<file path="src/rtl/alu_issue_arbiter_if.sv">
// Request/response bundle between the two ALU requesters and alu_issue_arbiter.
// master = requester side, slave = arbiter side.
interface alu_issue_arbiter_if #(
    parameter int unsigned WIDTH = 16
);
    logic [1:0]       req_valid;
    logic [1:0]       req_ready;
    logic [WIDTH-1:0] req_a0;
    logic [WIDTH-1:0] req_b0;
    logic [2:0]       req_op0;
    logic [WIDTH-1:0] req_a1;
    logic [WIDTH-1:0] req_b1;
    logic [2:0]       req_op1;
    logic [1:0]       rsp_valid;
    logic [1:0]       rsp_ready;
    logic [WIDTH-1:0] rsp_result;
    logic             rsp_zero;
    logic             rsp_err;

    modport master (
        output req_valid, req_a0, req_b0, req_op0, req_a1, req_b1, req_op1, rsp_ready,
        input  req_ready, rsp_valid, rsp_result, rsp_zero, rsp_err
    );

    modport slave (
        input  req_valid, req_a0, req_b0, req_op0, req_a1, req_b1, req_op1, rsp_ready,
        output req_ready, rsp_valid, rsp_result, rsp_zero, rsp_err
    );
endinterface

</file>
<file path="src/rtl/alu_issue_arbiter.sv">
// Shares one registered ALU between two requesters: arbitrate, hold operands, return result.
// Define ALU_ARB_FIXED_PRIO_EN for fixed priority (requester 0 wins ties); default is round-robin.
module alu_issue_arbiter #(
    parameter int unsigned WIDTH       = 16,
    parameter int unsigned ALU_LATENCY = 1
) (
    input  logic             clock,
    input  logic             reset_n,
    alu_issue_arbiter_if.slave bus,
    output logic [WIDTH-1:0] alu_input1,
    output logic [WIDTH-1:0] alu_input2,
    output logic [2:0]       alu_ctrl,
    input  logic [WIDTH-1:0] alu_result,
    input  logic             alu_zero,
    output logic             busy
);
    localparam int unsigned CNT_W = $clog2(ALU_LATENCY + 2);

    typedef enum logic [1:0] {
        IDLE = 2'b00,
        EXEC = 2'b01,
        RESP = 2'b10
    } state_t;

    state_t           state;
    logic [CNT_W-1:0] cnt;
    logic             rsp_id;
    logic [1:0]       rsp_valid;
    logic [WIDTH-1:0] rsp_result;
    logic             rsp_zero;
    logic             rsp_err;

    logic [1:0]       grant;
    logic             accept;
    logic             acc_id;
    logic [WIDTH-1:0] sel_a;
    logic [WIDTH-1:0] sel_b;
    logic [2:0]       sel_op;

    function automatic logic op_legal(input logic [2:0] op);
        case (op)
            3'b000, 3'b001, 3'b010, 3'b110, 3'b111: op_legal = 1'b1;
            default:                                op_legal = 1'b0;
        endcase
    endfunction

`ifdef ALU_ARB_FIXED_PRIO_EN
    always_comb begin
        grant = 2'b00;
        if (bus.req_valid[0]) begin
            grant = 2'b01;
        end else if (bus.req_valid[1]) begin
            grant = 2'b10;
        end
    end
`else
    logic last_grant;

    // Ties go to whichever requester was not served last.
    always_comb begin
        grant = 2'b00;
        case (bus.req_valid)
            2'b01:   grant = 2'b01;
            2'b10:   grant = 2'b10;
            2'b11:   grant = last_grant ? 2'b01 : 2'b10;
            default: grant = 2'b00;
        endcase
    end

    always_ff @(posedge clock or negedge reset_n) begin
        if (!reset_n) begin
            last_grant <= 1'b1;
        end else if (accept) begin
            last_grant <= acc_id;
        end
    end
`endif

    assign bus.req_ready = (state == IDLE) ? grant : 2'b00;
    assign accept        = |bus.req_ready;
    assign acc_id        = grant[1];
    assign sel_a         = acc_id ? bus.req_a1  : bus.req_a0;
    assign sel_b         = acc_id ? bus.req_b1  : bus.req_b0;
    assign sel_op        = acc_id ? bus.req_op1 : bus.req_op0;

    assign bus.rsp_valid  = rsp_valid;
    assign bus.rsp_result = rsp_result;
    assign bus.rsp_zero   = rsp_zero;
    assign bus.rsp_err    = rsp_err;

    // ALU operand registers double as the latched request; they only move on a legal accept.
    always_ff @(posedge clock or negedge reset_n) begin
        if (!reset_n) begin
            state      <= IDLE;
            cnt        <= '0;
            rsp_id     <= 1'b0;
            rsp_valid  <= 2'b00;
            rsp_result <= '0;
            rsp_zero   <= 1'b0;
            rsp_err    <= 1'b0;
            alu_input1 <= '0;
            alu_input2 <= '0;
            alu_ctrl   <= 3'b000;
            busy       <= 1'b0;
        end else begin
            case (state)
                IDLE: begin
                    if (accept) begin
                        rsp_id <= acc_id;
                        busy   <= 1'b1;
                        if (op_legal(sel_op)) begin
                            alu_input1 <= sel_a;
                            alu_input2 <= sel_b;
                            alu_ctrl   <= sel_op;
                            cnt        <= CNT_W'(ALU_LATENCY);
                            state      <= EXEC;
                        end else begin
                            rsp_result <= '0;
                            rsp_zero   <= 1'b0;
                            rsp_err    <= 1'b1;
                            rsp_valid  <= grant;
                            state      <= RESP;
                        end
                    end
                end
                EXEC: begin
                    if (cnt == '0) begin
                        rsp_result <= alu_result;
                        rsp_zero   <= alu_zero;
                        rsp_err    <= 1'b0;
                        rsp_valid  <= rsp_id ? 2'b10 : 2'b01;
                        state      <= RESP;
                    end else begin
                        cnt <= cnt - CNT_W'(1);
                    end
                end
                RESP: begin
                    if (bus.rsp_ready[rsp_id]) begin
                        rsp_valid <= 2'b00;
                        busy      <= 1'b0;
                        state     <= IDLE;
                    end
                end
                default: begin
                    state <= IDLE;
                    busy  <= 1'b0;
                end
            endcase
        end
    end
endmodule

</file>
<file path="src/flat_wrapper.sv">
// flat-port wrapper written by rule: the top's interface ports become plain ports
module alu_issue_arbiter_flat 
#(
    parameter int unsigned WIDTH       = 16,
    parameter int unsigned ALU_LATENCY = 1
)
  (clock, reset_n, alu_input1, alu_input2, alu_ctrl, alu_result, alu_zero, busy, bus_req_valid, bus_req_a0, bus_req_b0, bus_req_op0, bus_req_a1, bus_req_b1, bus_req_op1, bus_rsp_ready, bus_req_ready, bus_rsp_valid, bus_rsp_result, bus_rsp_zero, bus_rsp_err);
  alu_issue_arbiter_if #(.WIDTH(WIDTH)) bus_i ();
  input  logic clock;
  input  logic reset_n;
  output logic [WIDTH-1:0] alu_input1;
  output logic [WIDTH-1:0] alu_input2;
  output logic [2:0] alu_ctrl;
  input  logic [WIDTH-1:0] alu_result;
  input  logic alu_zero;
  output logic busy;
  input wire logic [$bits(bus_i.req_valid)-1:0] bus_req_valid;
  input wire logic [$bits(bus_i.req_a0)-1:0] bus_req_a0;
  input wire logic [$bits(bus_i.req_b0)-1:0] bus_req_b0;
  input wire logic [$bits(bus_i.req_op0)-1:0] bus_req_op0;
  input wire logic [$bits(bus_i.req_a1)-1:0] bus_req_a1;
  input wire logic [$bits(bus_i.req_b1)-1:0] bus_req_b1;
  input wire logic [$bits(bus_i.req_op1)-1:0] bus_req_op1;
  input wire logic [$bits(bus_i.rsp_ready)-1:0] bus_rsp_ready;
  output wire logic [$bits(bus_i.req_ready)-1:0] bus_req_ready;
  output wire logic [$bits(bus_i.rsp_valid)-1:0] bus_rsp_valid;
  output wire logic [$bits(bus_i.rsp_result)-1:0] bus_rsp_result;
  output wire logic [$bits(bus_i.rsp_zero)-1:0] bus_rsp_zero;
  output wire logic [$bits(bus_i.rsp_err)-1:0] bus_rsp_err;
  assign bus_i.req_valid = bus_req_valid;
  assign bus_i.req_a0 = bus_req_a0;
  assign bus_i.req_b0 = bus_req_b0;
  assign bus_i.req_op0 = bus_req_op0;
  assign bus_i.req_a1 = bus_req_a1;
  assign bus_i.req_b1 = bus_req_b1;
  assign bus_i.req_op1 = bus_req_op1;
  assign bus_i.rsp_ready = bus_rsp_ready;
  assign bus_req_ready = bus_i.req_ready;
  assign bus_rsp_valid = bus_i.rsp_valid;
  assign bus_rsp_result = bus_i.rsp_result;
  assign bus_rsp_zero = bus_i.rsp_zero;
  assign bus_rsp_err = bus_i.rsp_err;
  alu_issue_arbiter #(.WIDTH(WIDTH), .ALU_LATENCY(ALU_LATENCY)) u_core (.clock(clock), .reset_n(reset_n), .bus(bus_i), .alu_input1(alu_input1), .alu_input2(alu_input2), .alu_ctrl(alu_ctrl), .alu_result(alu_result), .alu_zero(alu_zero), .busy(busy));
endmodule
</file>
<file path="config.mk">
export PLATFORM = asap7
export DESIGN_NAME = alu_issue_arbiter_flat
export DESIGN_NICKNAME = d
export VERILOG_FILES = /design/src/rtl/alu_issue_arbiter_if.sv /design/src/rtl/alu_issue_arbiter.sv /design/src/flat_wrapper.sv
export SDC_FILE = /design/constraint.sdc
export NUM_CORES = 1
export LEC_CHECK = 0
export ABC_AREA = 1
export ABC_CLOCK_PERIOD_IN_PS = 210
export BUFFER_PORTS_ARGS = -buffer_cell BUFx2_ASAP7_75t_R
export CORE_UTILIZATION = 45
export CORNER = BC
export CTS_CLUSTER_DIAMETER = 5
export DETAILED_ROUTE_END_ITERATION = 8
export PLACE_DENSITY_LB_ADDON = 0.3
export SYNTH_ARGS = -nofsm -noshare
export SYNTH_HDL_FRONTEND = slang
export SYNTH_SLANG_ARGS = --single-unit
</file>
<file path="constraint.sdc">
# times in ps, capacitances in fF
create_clock -name clock -period 210 [get_ports clock]
set_clock_uncertainty 15 [all_clocks]
set_input_delay 0 -clock clock [delete_from_list [all_inputs] [get_ports clock]]
set_output_delay 0 -clock clock [all_outputs]
set_load 10 [all_outputs]
</file>
<file path="asap7_excerpts/config.mk">
# Excerpt of asap7/config.mk
# A value set with ?= is a default, which the design's own settings replace.
export DONT_USE_CELLS          = *x1p*_ASAP7* *xp*_ASAP7*
export DONT_USE_CELLS          += SDF* ICG*
export IO_PLACER_H             ?= M4
export IO_PLACER_V             ?= M5
export MIN_ROUTING_LAYER       ?= M2
export MIN_CLK_ROUTING_LAYER   ?= M4
export MAX_ROUTING_LAYER       ?= M7
</file>
<file path="asap7_excerpts/tech.lef">
# Excerpt of asap7/lef/asap7_tech_1x_201209.lef
LAYER M2
  TYPE ROUTING ;
  DIRECTION HORIZONTAL ;
  WIDTH 0.018 ;
  PITCH 0.045 0.036 ;
END M2
LAYER M3
  TYPE ROUTING ;
  DIRECTION VERTICAL ;
  PITCH 0.036 ;
  WIDTH 0.018 ;
END M3
LAYER M4
  TYPE ROUTING ;
  DIRECTION HORIZONTAL ;
  PITCH 0.048 ;
  WIDTH 0.024 ;
END M4
LAYER M5
  TYPE ROUTING ;
  DIRECTION VERTICAL ;
  PITCH 0.048 ;
  WIDTH 0.024 ;
END M5
LAYER M6
  TYPE ROUTING ;
  DIRECTION HORIZONTAL ;
  PITCH 0.064 ;
  WIDTH 0.032 ;
END M6
LAYER M7
  TYPE ROUTING ;
  DIRECTION VERTICAL ;
  PITCH 0.064 ;
  WIDTH 0.032 ;
  TYPE ROUTING ;
  DIRECTION VERTICAL ;
END M7
# Excerpt of asap7/lef/asap7sc7p5t_28_R_1x_220121a.lef
SITE asap7sc7p5t
  CLASS CORE ;
  SIZE 0.054 BY 0.270 ;
END asap7sc7p5t
</file>
<file path="asap7_excerpts/setRC.tcl">
# Excerpt of asap7/setRC.tcl
# kohm/um and fF/um, for estimates until the routed wires are extracted.
set_layer_rc -layer M2 -resistance 4.62311E-02 -capacitance 1.84542E-01
set_layer_rc -layer M3 -resistance 3.63251E-02 -capacitance 1.53955E-01
set_layer_rc -layer M4 -resistance 2.03083E-02 -capacitance 1.89434E-01
set_layer_rc -layer M5 -resistance 1.93005E-02 -capacitance 1.71593E-01
set_layer_rc -layer M6 -resistance 1.18619E-02 -capacitance 1.76146E-01
set_layer_rc -layer M7 -resistance 1.25311E-02 -capacitance 1.47030E-01
set_wire_rc -signal -resistance 3.23151E-02 -capacitance 1.73323E-01
set_wire_rc -clock -resistance 5.13971E-02 -capacitance 1.44549E-01
</file>
<file path="asap7_excerpts/cells.lib">
/* Excerpt of the cell library that the flow read, with its values unchanged. It holds, for a
   selection of cell families, the type with the most instances after synthesis of run 1. It also
   covers part of the worst setup path after layout of run 1. Some of that path's arcs have their
   delay table, with only the index points near the path's slews and loads. Of an arc's conditions,
   only those that set its delay on the path are kept. Further tables are examples, with their first
   few index points only. Units and nominal conditions, the same in each file, are given once.
   Everything else is left out. */
/* asap7/lib/NLDM/asap7sc7p5t_INVBUF_RVT_FF_nldm_220122.lib.gz */
library (asap7sc7p5t_INVBUF_RVT_FF_nldm_211120) {
  delay_model : table_lookup;
  capacitive_load_unit (1,ff);
  leakage_power_unit : "1pW";
  time_unit : "1ps";
  voltage_unit : "1V";
  input_threshold_pct_fall : 50;
  input_threshold_pct_rise : 50;
  nom_temperature : 0;
  nom_voltage : 0.77;
  output_threshold_pct_fall : 50;
  output_threshold_pct_rise : 50;
  slew_lower_threshold_pct_fall : 10;
  slew_lower_threshold_pct_rise : 10;
  slew_upper_threshold_pct_fall : 90;
  slew_upper_threshold_pct_rise : 90;
  operating_conditions (PVT_0P77V_0C) {
    process : 1;
    temperature : 0;
    voltage : 0.77;
  }
  lu_table_template (delay_template_7x7_x1) {
    variable_1 : input_net_transition;
    variable_2 : total_output_net_capacitance;
  }
  cell (BUFx3_ASAP7_75t_R) {
    area : 0.08748;
    pin (Y) {
      direction : output;
      function : "A";
      timing () {
        related_pin : "A";
        timing_sense : positive_unate;
        timing_type : combinational;
        cell_rise (delay_template_7x7_x1) {
          index_1 ("20, 40, 80");
          index_2 ("5.76, 11.52, 23.04");
          values ( \
            "20.3944, 25.6585, 35.9459", \
            "24.0605, 29.4169, 39.6587", \
            "28.8689, 34.2457, 44.549" \
          );
        }
      }
    }
    pin (A) {
      direction : input;
      capacitance : 0.693513;
    }
  }
  cell (INVx1_ASAP7_75t_R) {
    area : 0.04374;
    leakage_power () {
      value : 32.6162;
    }
    pin (Y) {
      direction : output;
      function : "!A";
      timing () {
        related_pin : "A";
        timing_sense : negative_unate;
        timing_type : combinational;
        cell_fall (delay_template_7x7_x1) {
          index_1 ("10, 20, 40");
          index_2 ("1.44, 2.88, 5.76");
          values ( \
            "7.93671, 11.3697, 17.9746", \
            "10.1602, 14.3589, 21.2492", \
            "13.0167, 18.6943, 27.2499" \
          );
        }
      }
    }
    pin (A) {
      direction : input;
      capacitance : 0.683716;
    }
  }
}
/* asap7/lib/NLDM/asap7sc7p5t_OA_RVT_FF_nldm_211120.lib.gz */
library (asap7sc7p5t_OA_RVT_FF_nldm_211120) {
  lu_table_template (delay_template_7x7_x1) {
    variable_1 : input_net_transition;
    variable_2 : total_output_net_capacitance;
  }
  cell (OAI21x1_ASAP7_75t_R) {
    area : 0.11664;
    leakage_power () {
      value : 91.5746;
    }
    pin (Y) {
      direction : output;
      function : "(!A1 * !A2) + (!B)";
      timing () {
        related_pin : "B";
        timing_sense : negative_unate;
        timing_type : combinational;
        when : "(!A1 * A2)";
        cell_rise (delay_template_7x7_x1) {
          index_1 ("10, 20");
          index_2 ("0.72, 1.44");
          values ( \
            "5.77036, 7.0775", \
            "7.50921, 9.28714" \
          );
        }
      }
    }
    pin (A1) {
      direction : input;
      capacitance : 1.23921;
    }
    pin (A2) {
      direction : input;
      capacitance : 1.07892;
    }
    pin (B) {
      direction : input;
      capacitance : 1.37889;
    }
  }
}
/* asap7/lib/NLDM/asap7sc7p5t_SIMPLE_RVT_FF_nldm_211120.lib.gz */
library (asap7sc7p5t_SIMPLE_RVT_FF_nldm_250407) {
  lu_table_template (delay_template_7x7) {
    variable_1 : input_net_transition;
    variable_2 : total_output_net_capacitance;
  }
  cell (NAND2x1_ASAP7_75t_R) {
    area : 0.08748;
    pin (Y) {
      direction : output;
      function : "(!A) + (!B)";
      timing () {
        related_pin : "B";
        timing_sense : negative_unate;
        timing_type : combinational;
        cell_rise (delay_template_7x7) {
          index_1 ("10, 20, 40");
          index_2 ("1.44, 2.88, 5.76");
          values ( \
            "9.91639, 13.8902, 21.6295", \
            "12.84, 17.2648, 25.0184", \
            "16.99, 22.7989, 31.8865" \
          );
        }
      }
    }
    pin (A) {
      direction : input;
      capacitance : 1.07898;
    }
    pin (B) {
      direction : input;
      capacitance : 1.08055;
    }
  }
}
/* asap7/lib/NLDM/asap7sc7p5t_SEQ_RVT_FF_nldm_220123.lib */
library (asap7sc7p5t_SEQ_RVT_FF_nldm_220123) {
  lu_table_template (delay_template_7x7) {
    variable_1 : input_net_transition;
    variable_2 : total_output_net_capacitance;
  }
  power_lut_template (passive_power_template_7x1) {
    variable_1 : input_transition_time;
  }
  cell (DFFASRHQNx1_ASAP7_75t_R) {
    area : 0.37908;
    leakage_power () {
      value : 190.671;
    }
    pin (QN) {
      direction : output;
      function : "IQN";
      timing () {
        related_pin : "CLK";
        timing_sense : non_unate;
        timing_type : rising_edge;
        cell_rise (delay_template_7x7) {
          index_1 ("10, 20");
          index_2 ("1.44, 2.88");
          values ( \
            "42.001, 47.8334", \
            "44.7092, 50.5411" \
          );
        }
      }
    }
    pin (CLK) {
      direction : input;
      capacitance : 0.503152;
      internal_power () {
        when : "(!D * !RESETN * !SETN * !QN)";
        rise_power (passive_power_template_7x1) {
          index_1 ("5, 10, 20");
          values ( \
            "0.3345, 0.32966, 0.324972" \
          );
        }
      }
    }
    pin (D) {
      direction : input;
      capacitance : 0.623429;
    }
    pin (RESETN) {
      direction : input;
      capacitance : 0.802909;
    }
    pin (SETN) {
      direction : input;
      capacitance : 1.16446;
    }
    ff (IQN,IQNN) {
      clear : "!SETN";
      clocked_on : "CLK";
      next_state : "!D";
      preset : "!RESETN";
    }
  }
}
</file>
Word level (Yosys, flattened, before mapping)
Index checks and enable logic that the tools add are counted.
{"block": "op_classes", "add_sub_neg": 1, "magnitude_cmp": 1, "n_eq_ne": 15, "n_mux": 40, "n_bitwise": 1, "n_reduce_logical": 14}
{"op": "$mux 16", "n": 5}
{"op": "$pmux 16 s2", "n": 1}
{"op": "$mux 2", "n": 13}
{"op": "$pmux 2 s3", "n": 3}
{"op": "$mux 1", "n": 13}
{"op": "$reduce_and 3->1", "n": 3}
{"op": "$reduce_and 4->1", "n": 2}
{"op": "$eq 2x2->1 const B", "n": 3}
{"op": "$eq 3x3->1 const B", "n": 2}
{"op": "$ne 2x1->1 const B", "n": 3}
{"op": "$ne 2x2->1 const B", "n": 3}
{"op": "$reduce_and 5->1", "n": 1}
{"op": "$reduce_or 5->1", "n": 1}
{"op": "$eq 2x1->1 const B", "n": 2}
{"op": "$logic_not 2->1", "n": 2}
{"op": "$pmux 1 s2", "n": 2}
{"op": "$pmux 2 s2", "n": 1}
{"op": "$eq 3x1->1 const B", "n": 1}
{"op": "$eq 3x2->1 const B", "n": 1}
{"op": "$logic_not 3->1", "n": 1}
{"op": "$mux 3", "n": 1}
{"op": "$pmux 1 s3", "n": 1}
{"op": "$reduce_bool 3->1", "n": 1}
{"op": "$lt 1x2->1 const B", "n": 1}
{"op": "other kinds (5)", "n": 5}
{"block": "word_totals", "ff_bits": 62, "in_bits": 93, "output_inout_bits": 58, "word_cells": 84}

Logic depth before layout (Yosys ltp)
Gate-level depths: netlist of run 1.
{"block": "logic_depth", "word_depth": 11, "ltp_mapped": 11, "ltp_nobuf": 9}

Worst setup path before layout of run 1
No wires, ideal clock.
{"block": "synth_timing", "kind": "reg-to-reg", "startpoint": "reg u_core.state[0]", "endpoint": "reg u_core.alu_input1[15]", "setup_time_ps": 15.3, "arrival_time_ps": 213.4, "required_ps": 179.7, "slack_ps": -33.6, "stages_incl_launch_ff": 11, "n_path_buf": 3, "period_less_slack_ps": 243.6, "cell_sequence": "DFFASRHQNx1 > BUFx4f > AND2x4 > INVx2 > NOR2x1 > NOR2x2 > AOI21x1 > BUFx6f > BUFx6f > NAND2x1 > OAI21x1"}
{"block": "synth_between", "elab_chain_cells": 4}
{"element": "start, declared", "line_no": "alu_issue_arbiter.sv:25", "source": "state_t state;"}
{"element": "start signal, assigned", "line_no": "alu_issue_arbiter.sv:94", "source": "state <= IDLE;"}
{"element": "start signal, assigned", "line_no": "alu_issue_arbiter.sv:116", "source": "state <= EXEC;"}
{"element": "start signal, assigned", "line_no": "alu_issue_arbiter.sv:122", "source": "state <= RESP;"}
{"element": "$logic_not 2->1", "line_no": "alu_issue_arbiter.sv:79", "source": "assign bus.req_ready = (state == IDLE) ? grant : 2'b00;"}
{"element": "$mux 2", "line_no": "alu_issue_arbiter.sv:79"}
{"element": "named net bus_req_ready[0]", "line_no": "flat_wrapper.sv:25", "source": "output wire logic [$bits(bus_i.req_ready)-1:0] bus_req_ready;"}
{"element": "$reduce_or 2->1", "line_no": "alu_issue_arbiter.sv:80", "source": "assign accept = |bus.req_ready;"}
{"element": "$reduce_and 3->1 (no source line)"}
{"element": "end signal, assigned", "line_no": "alu_issue_arbiter.sv:112", "source": "alu_input1 <= sel_a;"}
{"element": "end, declared", "line_no": "alu_issue_arbiter.sv:10", "source": "output logic [WIDTH-1:0] alu_input1,"}
The timed path passes the listed nets, and every way through them passes these cells.
A chain may end at the register's enable or synchronous reset.

Worst setup path after layout of run 1
{"block": "layout_timing", "startpoint": "reg u_core.last_grant", "endpoint": "reg u_core.alu_input1[4]"}
{"block": "layout_between", "elab_chain_cells": 9, "elab_cells_between_ends": 16, "classes_between": "eq/ne (4); mux (8); reduce/logical (4)"}
{"element": "start, declared", "line_no": "alu_issue_arbiter.sv:57", "source": "logic last_grant;"}
{"element": "start signal, assigned", "line_no": "alu_issue_arbiter.sv:74", "source": "last_grant <= acc_id;"}
{"element": "$mux 2 (*)", "line_no": "alu_issue_arbiter.sv:65", "source": "2'b11: grant = last_grant ? 2'b01 : 2'b10;"}
{"element": "$pmux 2 s3 (*)", "line_no": "alu_issue_arbiter.sv:62", "source": "case (bus.req_valid)"}
{"element": "$mux 3", "line_no": "alu_issue_arbiter.sv:84", "source": "assign sel_op = acc_id ? bus.req_op1 : bus.req_op0;"}
{"element": "$eq 3x1->1, or another cell as far along", "line_no": "alu_issue_arbiter.sv:41", "source": "case (op)"}
{"element": "$reduce_or 5->1", "line_no": "alu_issue_arbiter.sv:41"}
{"element": "$mux 1", "line_no": "alu_issue_arbiter.sv:41"}
{"element": "$mux 1", "line_no": "alu_issue_arbiter.sv:108", "source": "if (accept) begin"}
{"element": "$mux 1", "line_no": "alu_issue_arbiter.sv:106", "source": "case (state)"}
{"element": "$reduce_and 3->1 (no source line)"}
Mark *: on every way between the ends. The rest lies on a longest branch, timed or not. The select of a mux whose other input is x is not followed.

The excerpt's cells in the synthesized netlist of run 1
{"cell": "INVx1", "n": 73, "total_area_um2": 3.193}
{"cell": "DFFASRHQNx1", "n": 62, "total_area_um2": 23.503}
{"cell": "OAI21x1", "n": 62, "total_area_um2": 7.232}
{"cell": "NAND2x1", "n": 62, "total_area_um2": 5.424}
{"cell": "BUFx3", "n": 5, "total_area_um2": 0.437}
{"cell": "types not in the excerpt (20)", "n": 139, "total_area_um2": 14.886}
{"cell": "all cells", "n": 403, "total_area_um2": 54.675}

Slew, load and delay along the final worst setup path of run 1
Extracted parasitics: loads include the wires, and delays are computed at the effective capacitance, not at the whole load.
{"block": "layout_launch", "kind": "reg-to-reg", "launch_clock_arrival_ps": 45.1}
{"cell": "DFFASRHQNx1", "pins": "CLK -> QN", "edges": "rise -> rise", "input_wire_delay_ps": 0.0, "input_slew_ps": 15.4, "load_fF": 2.69, "cell_delay_ps": 48.4, "t_out_ps": 93.5}
{"cell": "INVx1", "pins": "A -> Y", "edges": "rise -> fall", "input_wire_delay_ps": 0.2, "input_slew_ps": 26.6, "load_fF": 1.83, "cell_delay_ps": 12.4, "t_out_ps": 106.1}
{"cell": "AOI21x1", "pins": "A2 -> Y", "edges": "fall -> rise", "input_wire_delay_ps": 0.1, "input_slew_ps": 15.6, "load_fF": 6.17, "cell_delay_ps": 23.9, "t_out_ps": 130.0}
{"cell": "NAND2x1", "pins": "B -> Y", "edges": "rise -> fall", "input_wire_delay_ps": 0.5, "input_slew_ps": 41.9, "load_fF": 1.17, "cell_delay_ps": 11.1, "t_out_ps": 141.6}
{"cell": "NAND2x1", "pins": "B -> Y", "edges": "fall -> rise", "input_wire_delay_ps": 0.1, "input_slew_ps": 14.9, "load_fF": 1.92, "cell_delay_ps": 12.7, "t_out_ps": 154.4}
{"cell": "NAND2x1", "pins": "A -> Y", "edges": "rise -> fall", "input_wire_delay_ps": 0.2, "input_slew_ps": 17.0, "load_fF": 1.99, "cell_delay_ps": 10.3, "t_out_ps": 164.9}
{"cell": "AOI21x1", "pins": "A2 -> Y", "edges": "fall -> rise", "input_wire_delay_ps": 0.2, "input_slew_ps": 14.3, "load_fF": 7.40, "cell_delay_ps": 26.3, "t_out_ps": 191.4}
{"cell": "BUFx3", "pins": "A -> Y", "edges": "rise -> rise", "input_wire_delay_ps": 0.4, "input_slew_ps": 49.5, "load_fF": 12.17, "cell_delay_ps": 30.2, "t_out_ps": 222.0}
{"cell": "NAND2x1", "pins": "B -> Y", "edges": "rise -> fall", "input_wire_delay_ps": 1.7, "input_slew_ps": 30.0, "load_fF": 1.93, "cell_delay_ps": 12.5, "t_out_ps": 236.1}
{"cell": "OAI21x1", "pins": "B -> Y", "edges": "fall -> rise", "input_wire_delay_ps": 0.4, "input_slew_ps": 17.0, "load_fF": 0.87, "cell_delay_ps": 7.3, "t_out_ps": 243.8}
{"block": "layout_path_end", "arrival_time_ps": 243.9, "required_ps": 227.3, "slack_ps": -16.6}

==> flow_metrics.py, run 1 <==
metrics = {
    "cells_and_area": {
        "final_nets": 1001,
        "synthToLayoutAreaGrowth_pct": 72.7,
        "drive_gt1_frac": 0.580,
        "final_area_um2": 94.4,
        "fin_cells": 992,
        "num_antenna_cells": 0,
    },
    "global_routing": {
        "grt_pass1_vias": 5189,
        "grt_overflow": 0,
        "grt.total_usage": 0.105,
        "grt_max_degree": 25,
        "grt_pass1_wl_mm": 2.30,
    },
    "clock_tree": {
        "cts_max_level": 3,
        "cts.sinks": 62,
        "cts_tree": "built",
        "cts-root-buf": "BUFx4",
        "cts_made_buffers": 9,
        "clk_latency_ps": 46,
        "path_clk_slew_ps": 15,
        "clockBufferDepth": 2,
    },
    "sta": {
        "setup_viol": 58,
        "relSlewSlack": 0.793,
        "hold_viol_final": 0,
        "max_freq_mhz": 4410,
        "finalHoldWorstSlack_ps": 1.45,
        "finalCriticalPeriod_ps": 227,
        "fin_ws_ps": -16.6,
        "totalNegativeSetupSlack_ps": -739,
        "rsz0062_at_grt": "yes",
        "finalCritPeriodShare": 1.08,
        "tightest_slew_ps": 66.4,
        "slew_viol_final": 0,
    },
    "worst_setup_path": {
        "crit_fanout": 10,
        "cp-end-kind": "register",
        "worstPathRequired_ps": 227,
        "setup.worst_path.start_class": "register",
        "crit_type": "register to register",
        "arrival_ps": 244,
    },
    "synthesis": {
        "synth_top_cells_by_count": "INVx1 (73), DFFASRHQNx1 (62), NAND2x1 (62), OAI21x1 (62), AO21x1 (40)",
        "syn-cell-area_um2": 54.7,
        "synth_top_cell_area_share": 0.430,
        "synthTopCellsByArea": "DFFASRHQNx1 (43%), OAI21x1 (13%), NAND2x1 (9.9%)",
        "synth_seq_cells": 62,
        "yosys.cell_count.top_type": "INVx1",
        "async_flop_share": 1.00,
        "yosysWarnings": 1,
        "yosysSeqAreaShare": 0.430,
        "synth_cell_types": 25,
        "synth_area_leader_cell": "DFFASRHQNx1",
        "synthCells": 403,
        "avgSynthCellArea_um2": 0.136,
        "synthFlopType": "DFFASRHQNx1",
    },
    "placement": {
        "numPortBuffers": 150,
        "place_congestion": 0.518,
        "dp_cells": 716,
        "dp_hpwl_um": 964,
        "placed_cell_area_um2": 73.2,
    },
    "status": {
        "violations": "setup timing",
        "status": "finished, violations left",
    },
    "drt": {
        "wirelength_m2_um": 512,
        "wl_m3_um": 881,
        "drtIter0Drc": 49,
        "dr_total_vias": 5626,
        "drtPass1Iterations": 4,
        "antenna_left": 0,
        "routedWlPerCell_um": 1.68,
        "wl_m4_um": 132,
        "drc": 0,
        "wl_mm": 1.66,
        "routed_via_density": 5.67,
    },
    "power_and_ir_drop": {
        "peakVddDrop_mv": 20.8,
        "p_per_area_mw_per_mm2": 36800,
        "leakagePower_nw": 50.3,
    },
    "floorplan": {
        "initial_utilization": 0.462,
        "dieArea_um2": 170,
        "ioPinCount": 151,
        "core_um2": 118,
        "num_rows": 40,
        "die_y_um": 13.0,
        "die_width_um": 13.0,
    },
    "min_path": {
        "hp-class": "primary input to register",
    },
    "flow_run": {
        "maxCapViolCount": 0,
    },
}
## sequential cells by signal, indices dropped and copies added, names as in the netlist
name,count
u_core.alu_input2,16
u_core.state,2
u_core.rsp_id,1
u_core.bus.rsp_err,1
u_core.bus.rsp_result,16
u_core.bus.rsp_valid,2
u_core.last_grant,1
u_core.cnt,2
u_core.busy,1
u_core.alu_input1,16
u_core.alu_ctrl,3
u_core.bus.rsp_zero,1
## cell usage in the layout, fill, tap and decap left out, drive strengths merged, types with 6 or more instances in the layout
cell and count:
AOI21 6, NOR2 9, INV 79, AND2 36, NAND3 21, NAND2 63, OAI21 62, DFFASRHQN 62
AO21 40, TIEHI 62, BUF 467
## power breakdown
group | internal (mW) | switching [mW]
registers | 0.706 | 0.169
logic | 0.788 | 1.44
clock network | 0.198 | 0.165
total | 1.69 | 1.78
## worst max-delay path: stages, from the launching register on
cell and delay (ps):
DFFASRHQNx1 48, INVx1 12, AOI21x1 24, NAND2x1 11, NAND2x1 13, NAND2x1 10
AOI21x1 26, BUFx3 30, NAND2x1 12, OAI21x1 7
## final timing paths
check,slack [ps],to,depth (start not counted),from
max in group asynchronous,128,u_core.state[0]$_DFFE_PN0P_,7,reset_n
max reg2reg,-17,u_core.alu_input1[4]$_DFFE_PN0P_,9,u_core.last_grant$_DFFE_PN1P_
max,-17,u_core.alu_input1[4]$_DFFE_PN0P_,9,u_core.last_grant$_DFFE_PN1P_
min in group asynchronous,4,u_core.alu_input1[8]$_DFFE_PN0P_,6,reset_n
min,1,u_core.busy$_DFFE_PN0P_,7,bus_req_valid[0]
min reg2reg,23,u_core.bus.rsp_result[13]$_DFFE_PN0P_,1,u_core.bus.rsp_result[13]$_DFFE_PN0P_
## logic make-up after synthesis
| kind of cell | synth area share |
|---|---|
| other cells | 0.000800 |
| buf+inv | 0.106 |
| flops | 0.430 |
| simple gates | 0.245 |
| compound gates | 0.218 |
## through the flow
step | setup WS [ps] | utilization | power (mW)
2_1_floorplan | -15.9 | - | 2.50
3_3_place_gp | -12.1 | 0.618 | 2.91
3_5_place_dp | -15.8 | 0.618 | 2.93
4_1_cts | -16.2 | 0.729 | 3.39
5_1_grt | -25.1 | 0.798 | 3.57
6_report | -16.6 | 0.798 | 3.47
## final cells by class
| type | count | area, um2 |
|---|---|---|
| clock inverter | 2 | 0.160 |
| timing repair buffer | 454 | 34.6 |
| inverter | 77 | 3.50 |
| multi-input combinational | 242 | 26.0 |
| fill | 544 | 24.0 |
| clock buffer | 13 | 1.63 |
| tie | 62 | 2.71 |
| tap | 80 | 2.33 |
| sequential | 62 | 23.5 |
## timing repair
action / CTS / global route
resized for setup: 10 / 3
hold buffers: 149 / 109
setup endpoints to repair: 60 / 60
pin swaps: 14 / 13
cloned: 2 / 0
setup buffers: 3 / 1
hold endpoints to repair: 104 / 48
## layer usage
layer / track usage / vias up / share of wire
M5: 0.0573 / 0 / 0.082
M4: 0.0297 / 133 / 0.079
M6: 0 / 0 / 0
M1: - / 2196 / -
M2: 0.207 / 2937 / 0.31
M3: 0.223 / 360 / 0.53
M7: 0 / - / 0
Note: power is estimated with default switching activity, not from simulation.
==> run 2: changes to the inputs <==
==> constraint.sdc (replaced) <==
# times in ps, capacitances in fF
create_clock -name clock -period 210 [get_ports clock]
set_clock_uncertainty 15 [all_clocks]
set_input_delay 21 -clock clock [delete_from_list [all_inputs] [get_ports clock]]
set_output_delay 21 -clock clock [all_outputs]
set_load 10 [all_outputs]
==> run 2 against run 1 <==
Net effect:
- global-route usage down 0.23 points
- total power is 0.77% higher
- worst setup slack got worse by 2.3 ps
- fmax decreased by 1.0%
- the run still ends with setup timing unresolved
- cell area shrank 6.6%
==> flow_metrics.py, run 2 (synthesis gave the netlist of run 1 again) <==
metrics = {
    "global_routing": {
        "grt.total_usage": 0.103,
        "grt_max_degree": 25,
        "grt_pass1_vias": 4979,
        "grt_overflow": 0,
        "grt_pass1_wl_mm": 2.23,
    },
    "cells_and_area": {
        "fin_cells": 877,
        "largestRegisters": "u_core.alu_input1: 16 flops, u_core.alu_input2: 16 flops, u_core.bus.rsp_result: 16 flops",
        "nFillCells": 557,
        "multiInputGateArea_um2": 26.2,
        "synthToLayoutAreaGrowth_pct": 61.3,
        "layout_commonest_cell": "BUFx2",
        "num_antenna_cells": 0,
        "final_area_um2": 88.2,
        "final_nets": 887,
        "regArea_um2": 23.5,
        "utilization": 0.745,
        "drive_gt1_frac": 0.524,
        "final_cell_mix": "BUFx2 (281), INVx1 (71), OAI21x1 (62), DFFASRHQNx1 (62), TIEHIx1 (62)",
    },
    "sta": {
        "max_freq_mhz": 4370,
        "relSlewSlack": 0.730,
        "hold_viol_final": 0,
        "rsz0062_at_grt": "yes",
        "tightest_slew_ps": 86.3,
        "totalNegativeSetupSlack_ps": -793,
        "finalCriticalPeriod_ps": 229,
        "setup_viol": 60,
        "fin_ws_ps": -18.9,
        "finalCritPeriodShare": 1.09,
        "slew_viol_final": 0,
    },
    "flow_run": {
        "maxCapViolCount": 0,
    },
    "drt": {
        "drtIter0Drc": 53,
        "drc": 0,
        "dr_total_vias": 5002,
        "routed_via_density": 5.70,
        "drtPass1Iterations": 4,
        "routedWlPerCell_um": 1.61,
        "wl_mm": 1.41,
        "antenna_left": 0,
    },
    "floorplan": {
        "die_width_um": 13.0,
        "initial_utilization": 0.462,
        "num_rows": 40,
        "dieArea_um2": 170,
        "die_y_um": 13.0,
        "core_um2": 118,
        "ioPinCount": 151,
    },
    "clock_tree": {
        "cts.sinks": 62,
        "cts_max_level": 3,
        "cts_made_buffers": 9,
        "cts_tree": "built",
        "clockBufferDepth": 2,
        "path_clk_slew_ps": 14,
        "cts-root-buf": "BUFx4",
        "clk_latency_ps": 45,
    },
    "worst_setup_path": {
        "cp_slowest_stage_delay_ps": 44,
        "arrival_ps": 245,
        "cp_num_cells": 11,
        "worstPathRequired_ps": 226,
        "setup.worst_path.start_class": "register",
        "cp-end-kind": "register",
        "reg2reg_depth": 11,
        "crit_slowest_cell": "DFFASRHQNx1",
        "crit_fanout": 8,
        "critPathBufInv": 6,
        "cp_top_family": "buffers and inverters",
        "crit_type": "register to register",
        "critPathMostFrequentCell": "OAI21x1",
        "cp_cell_sequence": "BUFx3, OAI21x1, BUFx6f, BUFx3, OAI21x1, OAI21x1, AOI21x1, BUFx6f, BUFx12f, BUFx6f, OAI21x1",
    },
    "min_path": {
        "hp-class": "primary input to register",
        "hold-path-cell-count": 5,
    },
    "power_and_ir_drop": {
        "leakagePower_nw": 48.4,
        "p_per_area_mw_per_mm2": 39700,
        "peakVddDrop_mv": 20.9,
    },
    "placement": {
        "placed_cell_area_um2": 73.3,
        "place_congestion": 0.518,
        "numPortBuffers": 150,
        "pre_cts_ws_ps": -15.8,
        "dp_cells": 716,
        "dp_hpwl_um": 960,
    },
    "status": {
        "status": "finished, violations left",
        "violations": "setup timing",
    },
}
==> run 2: worst reg2reg max path, stage delays in order, from the launching register on <==
cell	delay [ps]
DFFASRHQNx1	44
BUFx3	18
OAI21x1	10
BUFx6f	17
BUFx3	15
OAI21x1	8
OAI21x1	9
AOI21x1	16
BUFx6f	20
BUFx12f	20
BUFx6f	16
OAI21x1	8
==> run 2: cell type report <==
class / count / share of cell area
Clock buffer: 14 / 0.0198
Inverter: 77 / 0.0395
Multi-Input combinational cell: 242 / 0.297
Sequential cell: 62 / 0.266
Tap cell: 80 / 0.0264
Tie cell: 62 / 0.0307
Timing Repair Buffer: 340 / 0.320
==> run 2: power by group <==
group          switching (mW)  leakage (nW)  total, mW  internal, mW
Clock                   0.151          1.41      0.355         0.204
Sequential              0.165          6.93      0.872         0.707
Combinational            1.44          40.0       2.27         0.834
Total                    1.75          48.4       3.50          1.74
==> run 2: final timing paths <==
| check | to | slack [ps] | start |
|---|---|---|---|
| max | u_core.alu_input2[2]$_DFFE_PN0P_ | -19 | u_core.last_grant$_DFFE_PN1P_ |
| min | u_core.alu_input2[1]$_DFFE_PN0P_ | 1 | bus_req_b0[1] |
| max reg2reg | u_core.alu_input2[2]$_DFFE_PN0P_ | -19 | u_core.last_grant$_DFFE_PN1P_ |
| min reg2reg | u_core.alu_input1[1]$_DFFE_PN0P_ | 23 | u_core.alu_input1[1]$_DFFE_PN0P_ |
| max in group asynchronous | u_core.alu_input2[15]$_DFFE_PN0P_ | 131 | reset_n |
| min in group asynchronous | u_core.last_grant$_DFFE_PN1P_ | 6 | reset_n |
==> run 2: routing by layer <==
| metal | GRT usage | wire [um] | part of all wire |
|---|---|---|---|
| M2 | 0.206 | 452 | 0.32 |
| M4 | 0.0313 | 120 | 0.085 |
| M5 | 0.0465 | 106 | 0.075 |
| M3 | 0.220 | 733 | 0.52 |
| M7 | 0 | 0 | 0 |
| M6 | 0 | 0 | 0 |
==> run 2: stage by stage <==
step                      power, mW  hold slack, ps
after floorplan                2.50           -19.8
after CTS                      3.45          0.0236
final                          3.50            1.18
after detailed placement       2.93            23.0
after global placement         2.91            22.7
after global routing           3.60          0.0458
==> run 2: timing repair <==
action	CTS	global route
setup buffers	8	0
gates cloned	4	3
setup endpoints to repair	60	62
hold buffers	129	3
gates resized for setup	30	14
pin swaps	14	5
endpoints found under the hold margin	75	3
==> run 3: changes to the inputs <==
Settings changed: CORE_MARGIN from default to 1.2, CORE_UTILIZATION 45 to 25.
==> run 3 against run 2 <==
Net effect:
- the run still ends with setup timing unresolved
- register-to-register slack barely moved
- die area rose by 74%
- via count rose by 0.42%
- non-clock buffer count rose by 28
- global-route usage fell by 3.9 points
- combinational power barely moved
==> flow_metrics.py, run 3 (synthesis gave the netlist of run 1 again) <==
metrics = {
    "status": {
        "status": "finished, violations left",
        "violations": "setup timing",
    },
    "worst_setup_path": {
        "cp_top_family": "buffers and inverters",
        "crit_fanout": 8,
        "critPathBufInv": 5,
        "cp_slowest_stage_delay_ps": 49,
        "crit_slowest_cell": "DFFASRHQNx1",
        "worstPathRequired_ps": 227,
        "setup.worst_path.start_class": "register",
        "cp-end-kind": "register",
        "cp_cell_sequence": "INVx1, AOI21x1, BUFx3, NAND2x1, NAND2x1, NAND2x1, AOI21x1, BUFx6f, BUFx12f, BUFx12f, OAI21x1",
        "crit_type": "register to register",
        "critPathMostFrequentCell": "NAND2x1",
        "arrival_ps": 247,
    },
    "cells_and_area": {
        "regArea_um2": 23.5,
        "num_antenna_cells": 0,
        "drive_gt1_frac": 0.537,
        "multiInputGateArea_um2": 26.0,
        "layout_commonest_cell": "BUFx2",
        "final_nets": 915,
        "largestRegisters": "u_core.alu_input1: 16 flops, u_core.alu_input2: 16 flops, u_core.bus.rsp_result: 16 flops",
        "utilization": 0.419,
        "final_cell_mix": "BUFx2 (304), INVx1 (73), OAI21x1 (62), DFFASRHQNx1 (62), TIEHIx1 (62)",
        "nFillCells": 1120,
        "synthToLayoutAreaGrowth_pct": 64.7,
    },
    "clock_tree": {
        "cts-root-buf": "BUFx4",
        "clk_latency_ps": 46,
        "path_clk_slew_ps": 16,
        "clockBufferDepth": 2,
        "cts.sinks": 62,
        "cts_tree": "built",
        "cts_made_buffers": 9,
        "cts_max_level": 3,
    },
    "drt": {
        "drc": 0,
        "dr_total_vias": 5023,
        "drtPass1Iterations": 4,
        "wl_mm": 1.49,
        "antenna_left": 0,
        "drtIter0Drc": 73,
        "routedWlPerCell_um": 1.59,
        "routed_via_density": 5.37,
    },
    "global_routing": {
        "grt_pass1_vias": 5287,
        "busiest_layer": "M3",
        "grt_max_degree": 32,
        "grt.total_usage": 0.0636,
        "grt_pass1_wl_mm": 2.46,
        "grtUsagem3": 0.132,
        "use_m2": 0.128,
        "grt_overflow": 0,
        "m4_usage": 0.0217,
    },
    "sta": {
        "totalNegativeSetupSlack_ps": -913,
        "fin_ws_ps": -19.7,
        "tightest_slew_ps": 74.2,
        "slew_viol_final": 0,
        "finalHoldWorstSlack_ps": 5.72,
        "finalCritPeriodShare": 1.09,
        "relSlewSlack": 0.768,
        "rsz0062_at_grt": "yes",
        "finalCriticalPeriod_ps": 230,
        "max_freq_mhz": 4350,
        "setup_viol": 59,
        "hold_viol_final": 0,
    },
    "floorplan": {
        "dieArea_um2": 295,
        "num_rows": 54,
        "die_y_um": 17.2,
        "initial_utilization": 0.254,
        "core_um2": 215,
        "ioPinCount": 151,
        "die_width_um": 17.2,
    },
    "placement": {
        "numPortBuffers": 150,
        "pre_cts_ws_ps": -23.6,
        "place_congestion": 0.543,
        "dp_hpwl_mm": 1.10,
    },
    "power_and_ir_drop": {
        "leakagePower_nw": 48.1,
        "p_switching_mw": 1.77,
        "power_frac_seq": 0.251,
        "sw_frac_of_total": 0.511,
        "p_per_area_mw_per_mm2": 38500,
        "power.share.clock": 0.098,
        "peakVddDrop_mv": 9.81,
        "combPwrFrac": 0.651,
        "intPower_mw": 1.69,
    },
    "flow_run": {
        "maxCapViolCount": 0,
    },
    "min_path": {
        "hp-class": "primary input to register",
    },
}
-- run 3: cell types whose count changed in the layout (fill, tap and decap cells not counted), sizes merged --
cell,change
INV,+5
BUF,+25
-- run 3: area by class of cell --
type,instances,share of cell area
Sequential cell,62,0.261
Clock buffer,11,0.0147
Clock inverter,5,0.00421
Timing Repair Buffer,368,0.327
Tap cell,108,0.0350
Multi-Input combinational cell,242,0.289
Inverter,77,0.0384
Tie cell,62,0.0301
-- run 3: metrics by stage --
stage                     instance area [um2]  power (mW)  instances
after floorplan                          58.4        2.50        464
after global placement                   74.6        2.96        748
after detailed placement                 74.6        2.98        748
after CTS                                89.5        3.47        932
after global routing                     90.0        3.59        935
final                                    90.0        3.46        935
-- run 3: worst paths after layout --
path / from / cells past startpoint / slack [ps] / to
max in group asynchronous: reset_n / 5 / 119 / u_core.last_grant$_DFFE_PN1P_
worst min register to register: u_core.alu_input1[7]$_DFFE_PN0P_ / 1 / 23 / u_core.alu_input1[7]$_DFFE_PN0P_
worst max register to register: u_core.last_grant$_DFFE_PN1P_ / 11 / -20 / u_core.alu_input1[13]$_DFFE_PN0P_
worst min-delay path: bus_rsp_ready[0] / 5 / 6 / u_core.state[1]$_DFFE_PN0P_
worst max-delay path: u_core.last_grant$_DFFE_PN1P_ / 11 / -20 / u_core.alu_input1[13]$_DFFE_PN0P_
min in group asynchronous: reset_n / 5 / 7 / u_core.alu_input1[10]$_DFFE_PN0P_
-- run 3: power groups by stage --
stage | clock, mW | combinational (mW) | sequential (mW)
finish | 0.341 | 2.26 | 0.868
global route | 0.363 | 2.34 | 0.882
CTS | 0.348 | 2.25 | 0.870
detailed placement | 0 | 2.09 | 0.883
global placement | 0 | 2.08 | 0.880
floorplan | 0 | 1.64 | 0.860
-- run 3: what timing repair did --
item                       CTS  global route
setup buffers                9             5
hold endpoints to repair    72             0
gates resized for setup     17             8
setup endpoints to repair   59            61
hold buffers               156             0
cloned                       3             0
pin swaps                   12            18
-- run 3: per-layer routing --
metal	routed length (um)	part of all wire
M7	0	0
M6	0	0
M5	104	0.070
M4	98	0.066
M3	727	0.49
M2	556	0.37
-- run 3: worst reg2reg max path, delay by kind of cell, from the launching register on --
| kind | cells | stage delay (ps) |
|---|---|---|
| simple gates | 3 | 35 |
| flops | 1 | 49 |
| compound gates | 3 | 34 |
| buf+inv | 5 | 82 |
